`config.mk`:
```
export PLATFORM = asap7
export DESIGN_NAME = main_mem_arbiter
export DESIGN_NICKNAME = d
export VERILOG_FILES = /design/src/rtl/main_mem_arbiter.sv
export SDC_FILE = /design/constraint.sdc
export NUM_CORES = 1
export LEC_CHECK = 0
export BUFFER_PORTS_ARGS = -buffer_cell BUFx3_ASAP7_75t_R
export CAP_MARGIN = 20
export CORE_UTILIZATION = 46
export CORNER = BC
export DETAILED_ROUTE_END_ITERATION = 12
export GPL_ROUTABILITY_DRIVEN = 0
export PLACE_DENSITY = 0.82
export SETUP_SLACK_MARGIN = 30.0
export SYNTH_ARGS = -nofsm -noshare
export SYNTH_HDL_FRONTEND = slang
export SYNTH_SLANG_ARGS = --single-unit
```
`constraint.sdc`:
```
# times in ps, capacitances in fF
create_clock -name clk -period 217 [get_ports clk]
set_input_delay 32.55 -clock clk [delete_from_list [all_inputs] [get_ports clk]]
set_output_delay 32.55 -clock clk [all_outputs]
set_load 2 [all_outputs]
```
`src/rtl/main_mem_arbiter.sv`:
```
// Arbiter for the single main-memory port shared by instruction fetch and data load/store.
// One transaction in flight; priority write > read > fetch with a fetch starvation guard.
module main_mem_arbiter #(
  parameter int STARVE_LIMIT = 4
) (
  input  logic        clk,
  input  logic        reset,
  input  logic [31:0] fetch_addr,
  input  logic        fetch_valid,
  output logic [31:0] fetch_data,
  output logic        fetch_ready,
  input  logic [31:0] dread_addr,
  input  logic        dread_valid,
  output logic [31:0] dread_data,
  output logic        dread_ready,
  input  logic [31:0] dwrite_addr,
  input  logic [31:0] dwrite_data,
  input  logic        dwrite_valid,
  output logic        dwrite_ready,
  output logic [31:0] mem_in_addr,
  output logic [31:0] mem_in_data,
  output logic        mem_in_valid,
  input  logic        mem_in_ready,
  output logic [31:0] mem_out_addr,
  output logic        mem_out_valid,
  input  logic [31:0] mem_out_data,
  input  logic        mem_out_ready,
  output logic        busy
);

  localparam int SW = (STARVE_LIMIT < 1) ? 1 : $clog2(STARVE_LIMIT + 1);
  localparam logic [SW-1:0] STREAK_MAX = SW'(STARVE_LIMIT);

  typedef enum logic [1:0] {
    IDLE     = 2'd0,
    RD_FETCH = 2'd1,
    RD_DATA  = 2'd2,
    WR_DATA  = 2'd3
  } state_t;

  state_t        state_q, state_d;
  logic [SW-1:0] streak_q, streak_d;
  logic [SW-1:0] streak_inc_s;
  logic [31:0]   mem_in_addr_q, mem_in_addr_d;
  logic [31:0]   mem_in_data_q, mem_in_data_d;
  logic          mem_in_valid_q, mem_in_valid_d;
  logic [31:0]   mem_out_addr_q, mem_out_addr_d;
  logic          mem_out_valid_q, mem_out_valid_d;

  always_ff @(posedge clk) begin
    if (reset) begin
      state_q         <= IDLE;
      streak_q        <= '0;
      mem_in_addr_q   <= 32'h0;
      mem_in_data_q   <= 32'h0;
      mem_in_valid_q  <= 1'b0;
      mem_out_addr_q  <= 32'h0;
      mem_out_valid_q <= 1'b0;
    end else begin
      state_q         <= state_d;
      streak_q        <= streak_d;
      mem_in_addr_q   <= mem_in_addr_d;
      mem_in_data_q   <= mem_in_data_d;
      mem_in_valid_q  <= mem_in_valid_d;
      mem_out_addr_q  <= mem_out_addr_d;
      mem_out_valid_q <= mem_out_valid_d;
    end
  end

  // A data grant only counts towards starvation while fetch is actually waiting.
  assign streak_inc_s = (streak_q == STREAK_MAX) ? streak_q : streak_q + {{(SW-1){1'b0}}, 1'b1};

  always_comb begin
    state_d         = state_q;
    streak_d        = streak_q;
    mem_in_addr_d   = mem_in_addr_q;
    mem_in_data_d   = mem_in_data_q;
    mem_in_valid_d  = mem_in_valid_q;
    mem_out_addr_d  = mem_out_addr_q;
    mem_out_valid_d = mem_out_valid_q;
    case (state_q)
      IDLE: begin
        if (fetch_valid && (streak_q == STREAK_MAX)) begin
          state_d         = RD_FETCH;
          mem_out_addr_d  = fetch_addr;
          mem_out_valid_d = 1'b1;
          streak_d        = '0;
        end else if (dwrite_valid) begin
          state_d        = WR_DATA;
          mem_in_addr_d  = dwrite_addr;
          mem_in_data_d  = dwrite_data;
          mem_in_valid_d = 1'b1;
          streak_d       = fetch_valid ? streak_inc_s : '0;
        end else if (dread_valid) begin
          state_d         = RD_DATA;
          mem_out_addr_d  = dread_addr;
          mem_out_valid_d = 1'b1;
          streak_d        = fetch_valid ? streak_inc_s : '0;
        end else if (fetch_valid) begin
          state_d         = RD_FETCH;
          mem_out_addr_d  = fetch_addr;
          mem_out_valid_d = 1'b1;
          streak_d        = '0;
        end else begin
          streak_d = '0;
        end
      end
      RD_FETCH, RD_DATA: begin
        if (mem_out_valid_q && mem_out_ready) begin
          state_d         = IDLE;
          mem_out_valid_d = 1'b0;
        end else begin
          state_d = state_q;
        end
      end
      WR_DATA: begin
        if (mem_in_valid_q && mem_in_ready) begin
          state_d        = IDLE;
          mem_in_valid_d = 1'b0;
        end else begin
          state_d = state_q;
        end
      end
      default: begin
        state_d         = IDLE;
        mem_in_valid_d  = 1'b0;
        mem_out_valid_d = 1'b0;
      end
    endcase
  end

  // Completion pulses are combinational so the requester sees ready in the memory's ready cycle.
  assign fetch_ready  = (state_q == RD_FETCH) && mem_out_valid_q && mem_out_ready;
  assign dread_ready  = (state_q == RD_DATA)  && mem_out_valid_q && mem_out_ready;
  assign dwrite_ready = (state_q == WR_DATA)  && mem_in_valid_q  && mem_in_ready;
  assign fetch_data   = mem_out_data;
  assign dread_data   = mem_out_data;

  assign mem_in_addr   = mem_in_addr_q;
  assign mem_in_data   = mem_in_data_q;
  assign mem_in_valid  = mem_in_valid_q;
  assign mem_out_addr  = mem_out_addr_q;
  assign mem_out_valid = mem_out_valid_q;
  assign busy          = (state_q != IDLE);

endmodule

```
# ---- Word level (Yosys, flattened, before mapping)
# Index checks and enable logic that the tools add are counted.
dict set report word_totals {
  elab_cells 67
  reg_bits 103
  out_inout_bits 166
}
dict set report classes {
  bitwise 1
  eq_ne 12
  addsub 1
  muxes 26
  reduce_logical 20
}
# op n
set ops {}
lappend ops {{2-to-1 mux 32 bit} 4}
lappend ops {{2-to-1 mux 3 bit} 5}
lappend ops {{2-to-1 mux 2 bit} 6}
lappend ops {{logical AND 1 bit} 9}
lappend ops {{AND reduction 3 bit} 3}
lappend ops {{2-to-1 mux 1 bit} 8}
lappend ops {{inequality test 2 bit (second input constant)} 4}
lappend ops {{AND reduction 4 bit} 2}
lappend ops {{one-hot mux 2 bit (3 select lines)} 1}
lappend ops {{nonzero test 2 bit} 3}
lappend ops {{inequality test 5 bit (second input constant)} 1}
lappend ops {{== test 2 bit (second input constant)} 2}
lappend ops {{inequality test 4 bit (second input constant)} 1}
lappend ops {{one-hot mux 1 bit (2 select lines)} 2}
lappend ops {{adder 3 x 1 -> 3 bit (second input constant)} 1}
lappend ops {{== test 3 bit (second input constant)} 1}
lappend ops {{inequality test 3 bit (second input constant)} 1}
lappend ops {{nonzero test 3 bit} 1}
lappend ops {{== test 2 x 1 -> 1 bit (second input constant)} 1}
lappend ops {{logical NOT 2 bit} 1}
lappend ops {{inequality test 2 x 1 -> 1 bit (second input constant)} 1}
lappend ops {{OR reduction 2 bit} 1}
lappend ops {{NOT 1 bit} 1}

# ---- Depth between registers and ports, before layout
dict set report depth {
  word_depth 6
  depth_mapped 7
}

# ---- Worst setup path before layout
# No wires, ideal clock.
dict set report synth_path {
  kind {register to register}
  start {register state_q[1]}
  end {register mem_in_addr_q[20], in the netlist mem_in_addr[20]}
  path_stages_with_launch 8
  setup_ps 15.2
  t_required_ps 201.8
  path_slack_ps 31.4
  arrival_ps 170.5
  path_cell_list {DFFHQNx1 AND2x4 INVx5 OR3x2 BUFx12f BUFx12f NAND2x1 OA211x2}
}
dict set report synth_via {
  elab_chain_len 2
}
# item line_no
set synth_rtl {}
lappend synth_rtl {{start, declared} 41} ;# state_t state_q, state_d;
lappend synth_rtl {{start signal, assigned} 60} ;# state_q <= state_d;
lappend synth_rtl {{logical NOT 2 bit} 81} ;# case (state_q)
lappend synth_rtl {{AND reduction 3 bit (no line)} -}
lappend synth_rtl {{end signal, assigned} 62} ;# mem_in_addr_q <= mem_in_addr_d;
lappend synth_rtl {{end, declared} 44} ;# logic [31:0] mem_in_addr_q, mem_in_addr_d;
# No other way between the ends.
# A chain may end at the register's enable or synchronous reset.

# ---- Worst setup path in the final report
dict set report layout_path {
  start {register streak_q[0]}
  end {register mem_in_data_q[21], in the netlist mem_in_data[21]}
}
dict set report layout_via {
  elab_chain_len 4
}
# item line_no
set layout_rtl {}
lappend layout_rtl {{start, declared} 42} ;# logic [SW-1:0] streak_q, streak_d;
lappend layout_rtl {{start signal, assigned} 61} ;# streak_q <= streak_d;
lappend layout_rtl {{== test 3 bit} 83} ;# if (fetch_valid && (streak_q == STREAK_MAX)) begin
lappend layout_rtl {{logical AND 1 bit} 83}
lappend layout_rtl {{NOT 1 bit (no line)} -}
lappend layout_rtl {{AND reduction 3 bit (no line)} -}
lappend layout_rtl {{end signal, assigned} 63} ;# mem_in_data_q <= mem_in_data_d;
lappend layout_rtl {{end, declared} 45} ;# logic [31:0] mem_in_data_q, mem_in_data_d;
# No other way between the ends.

==> flow_summary_export.csv <==
group,metric,value,unit
floorplanning,dieArea,218.4,sq um
clocking,clk_latency,50,ps
drt,vias_per_cell,6.240,
worst_setup_path,critPathMaxStageDelay,41,ps
worst_setup_path,path_max_fanout,8,
worst_hold_path,min_to,"mem_out_addr[12]",
synth,syn_nets,780,
drt,wl,1.855,mm
synth,syn-instance-count,613,
run_status,status,"finished clean",
synth,ys.flop_type,"DFFHQNx1",
clocking,cts_root_buf,"BUFx4",
floorplanning,start_util,46.44,%
final_layout,syn_to_final_growth,38.85,%
placement,dp_slack,15.38,ps
drt,drc,0,
timing,setup_viol,0,
drt,wl_m2,627,microns
synth,ys_ff_latch,103,
final_layout,final_area,104.3,sq um
floorplanning,rows,47,
worst_setup_path,crit_chain,"AND2x2 -> AND3x2 -> OR3x4 -> BUFx6f -> BUFx12f -> NAND2x2 -> OA211x2",
placement,dpl-instance-area,91.02,sq um
worst_setup_path,r2r_slack,25,ps
final_layout,instances_no_fill,971,
power,peakVddDrop,5.371,mV
timing,fmax,5197,MHz
synth,yosys.area.top_type_share,39.99,%
worst_hold_path,holdPathStages,4,
worst_setup_path,crit_buf_inv,2,
drt,route.m4.wl,311,microns
clocking,cts_buffers,9,
global_routing,overflow,0,
placement,dp_hpwl,1.201,mm
worst_setup_path,worst-endpoint-required,260,ps
final_layout,drive_gt1_share,56.78,%
timing,holdWs,7.037,ps
final_layout,nFillCells,748,
synth,seq_area_frac_synth,39.99,%
final_layout,final_common_cell,"BUFx3",
floorplanning,core_area,161.7,sq um
placement,post-place-cells,855,
global_routing,grt_first_pass_wirelength,2.620,mm
worst_setup_path,r2r_end,"mem_in_data[21]",
synth,synth_area_leader_cell,"DFFHQNx1",
clocking,htreeDepth,3,
clocking,clkSinkCount,103,
clocking,cts.clk_slew.worst_paths,24,ps
worst_setup_path,cp.arrival,235,ps
worst_setup_path,crit_type,"reg2reg",
worst_setup_path,cp_top_family,"simple AND/OR/NAND/NOR gates",
global_routing,grt_usage,9.304,%
final_layout,fin_nets,1039,
placement,portBuffers,236,
power,p_per_area,22810,nW/um^2
floorplanning,die_width,14.78,microns
timing,worstMarginPinSlew,75.42,ps
global_routing,m3_usage,15.36,%
final_layout,diodes,0,
power,leakage,67.53,nW
worst_hold_path,min_from,"dread_addr[12]",
worst_hold_path,hp-class,"in2reg",
global_routing,grt_max_degree,65,
clocking,clk_path_buf_depth,2,
worst_setup_path,rr_worst_depth,7,
timing,finalSetupTns,0,ps
worst_setup_path,cpMaxStageDelayCell,"DFFHQNx1",
synth,syn_avg_cell_area,0.1225,sq um
timing,relSlewSlack,76.43,%
timing,final-hold-violation-count,0,
global_routing,grt_pass1_vias,5576,
drt,via_count,6059,
final_layout,final_cell_mix,"BUFx3, INVx1, DFFHQNx1, OA211x2, NAND2x1",
drt,wl_per_cell,1.910,microns
timing,fin_crit_sh,88.66,%
clocking,cts_tree,"built",
global_routing,grt_util_m2,20.36,%
synth,async_reset_ff_share,0,%
worst_setup_path,critPathCaptureType,"flop",
floorplanning,pin_count,333,
flow_run,drv_cap,0,
floorplanning,die_y,14.78,microns
drt,drt-pass1-iter-count,4,
global_routing,m4_usage,6.349,%
timing,fin_ws,24.60,ps
timing,drv_slew,0,
global_routing,gr-max-usage-layer,"M2",
timing,finalCriticalPeriod,192.4,ps
timing,finalClockSkew,2.991,ps
worst_setup_path,r2r-start,"streak_q[0]",
synth,yosys-top-cells-area,"DFFHQNx1, OA211x2, NAND2x1",
drt,wl_m3,789,microns
drt,ant_nets,0,
synth,yosysWarnings,1,
drt,first_iter_violations,199,
worst_setup_path,worst_setup_path_start_kind,"flop",
synth,synth_cell_types,27,
timing,rsz0062_at_grt,"true",
synth,syn_area,75.10,sq um
-- per-layer routing --
| layer | share of wire, % | up-vias |
|---|---|---|
| M1 | - | 2421 |
| M5 | 6.3 | 37 |
| M6 | 0.49 | 0 |
| M4 | 17 | 163 |
| M7 | 0 | - |
| M3 | 43 | 469 |
| M2 | 34 | 2969 |
-- cells by family after synthesis --
logic type	share of synthesized area [%]
AO/OA/AOI/OAI	25.30
XOR/XNOR	0.2136
flip-flops	39.99
AND/OR/NAND/NOR	13.92
buffers and inverters	20.58
-- cells in the mapped netlist (3+ instances only) --
| cell type | instances |
|---|---|
| AND3x1 | 6 |
| AOI21x1 | 4 |
| BUFx6f | 3 |
| AOI211x1 | 33 |
| OA211x2 | 99 |
| NAND2x1 | 97 |
| BUFx3 | 6 |
| INVx1 | 141 |
| BUFx12f | 6 |
| DFFHQNx1 | 103 |
| OR3x1 | 4 |
| AO21x1 | 5 |
| BUFx4f | 7 |
| AND2x2 | 4 |
| OR4x1 | 3 |
| BUFx2 | 80 |
-- how the worst max path moves through the flow --
stage	startpoint	endpoint	slack (ps)	cells after the start
after global routing	state_q[0]	dwrite_ready	17	4
after global placement	streak_q[0]	mem_in_data[19]	18	6
final	streak_q[0]	mem_in_data[21]	25	7
after CTS	state_q[0]	dwrite_ready	23	4
after detailed placement	streak_q[0]	mem_in_data[19]	15	6
after floorplan	state_q[1]	mem_in_addr[20]	31	7
-- per-stage QoR --
stage	util [%]	power (mW)
6_report	64.48	2.378
5_1_grt	64.48	2.449
4_1_cts	61.66	2.259
3_5_place_dp	56.28	1.738
3_3_place_gp	56.28	1.734
2_1_floorplan	-	1.545
-- flip-flops by register name (all words and copies together) (netlist names) --
signal         flops
mem_in_addr       32
mem_in_data       32
mem_in_valid       1
mem_out_addr      32
mem_out_valid      1
state_q            2
streak_q           3
-- worst register-to-register path: stages, from the launching register on --
cell and delay, ps:
DFFHQNx1 41, AND2x2 20, AND3x2 17, OR3x4 38, BUFx6f 19, BUFx12f 16
NAND2x2 15, OA211x2 20
-- layout make-up --
class                      instances  area [sq um]  share of cell area [%]
timing repair buffer             348         31.70                   30.40
multi-input combinational        268         30.98                   29.71
sequential                       103         30.03                   28.80
inverter                         142         6.284                   6.026
tap                               94         2.741                   2.629
clock buffer                      11         1.589                   1.524
clock inverter                     5        0.9477                  0.9088
-- power breakdown --
group	switching [mW]	leakage, nW	internal (mW)	total [mW]
sequential	0.0845	16.7	0.888	0.973
clock	0.270	1.79	0.213	0.483
combinational	0.398	49.1	0.524	0.922
-- what timing repair did --
| item | CTS | global route |
|---|---|---|
| gates resized for setup | 10 | 52 |
| endpoints found under the setup margin | 82 | 95 |
| hold buffers | 64 | 0 |
| gates cloned | 0 | 15 |
| hold endpoints to repair | 64 | 0 |
| setup buffers | 11 | 10 |
| pin swaps | 3 | 9 |
(Power assumes the default switching activity.)
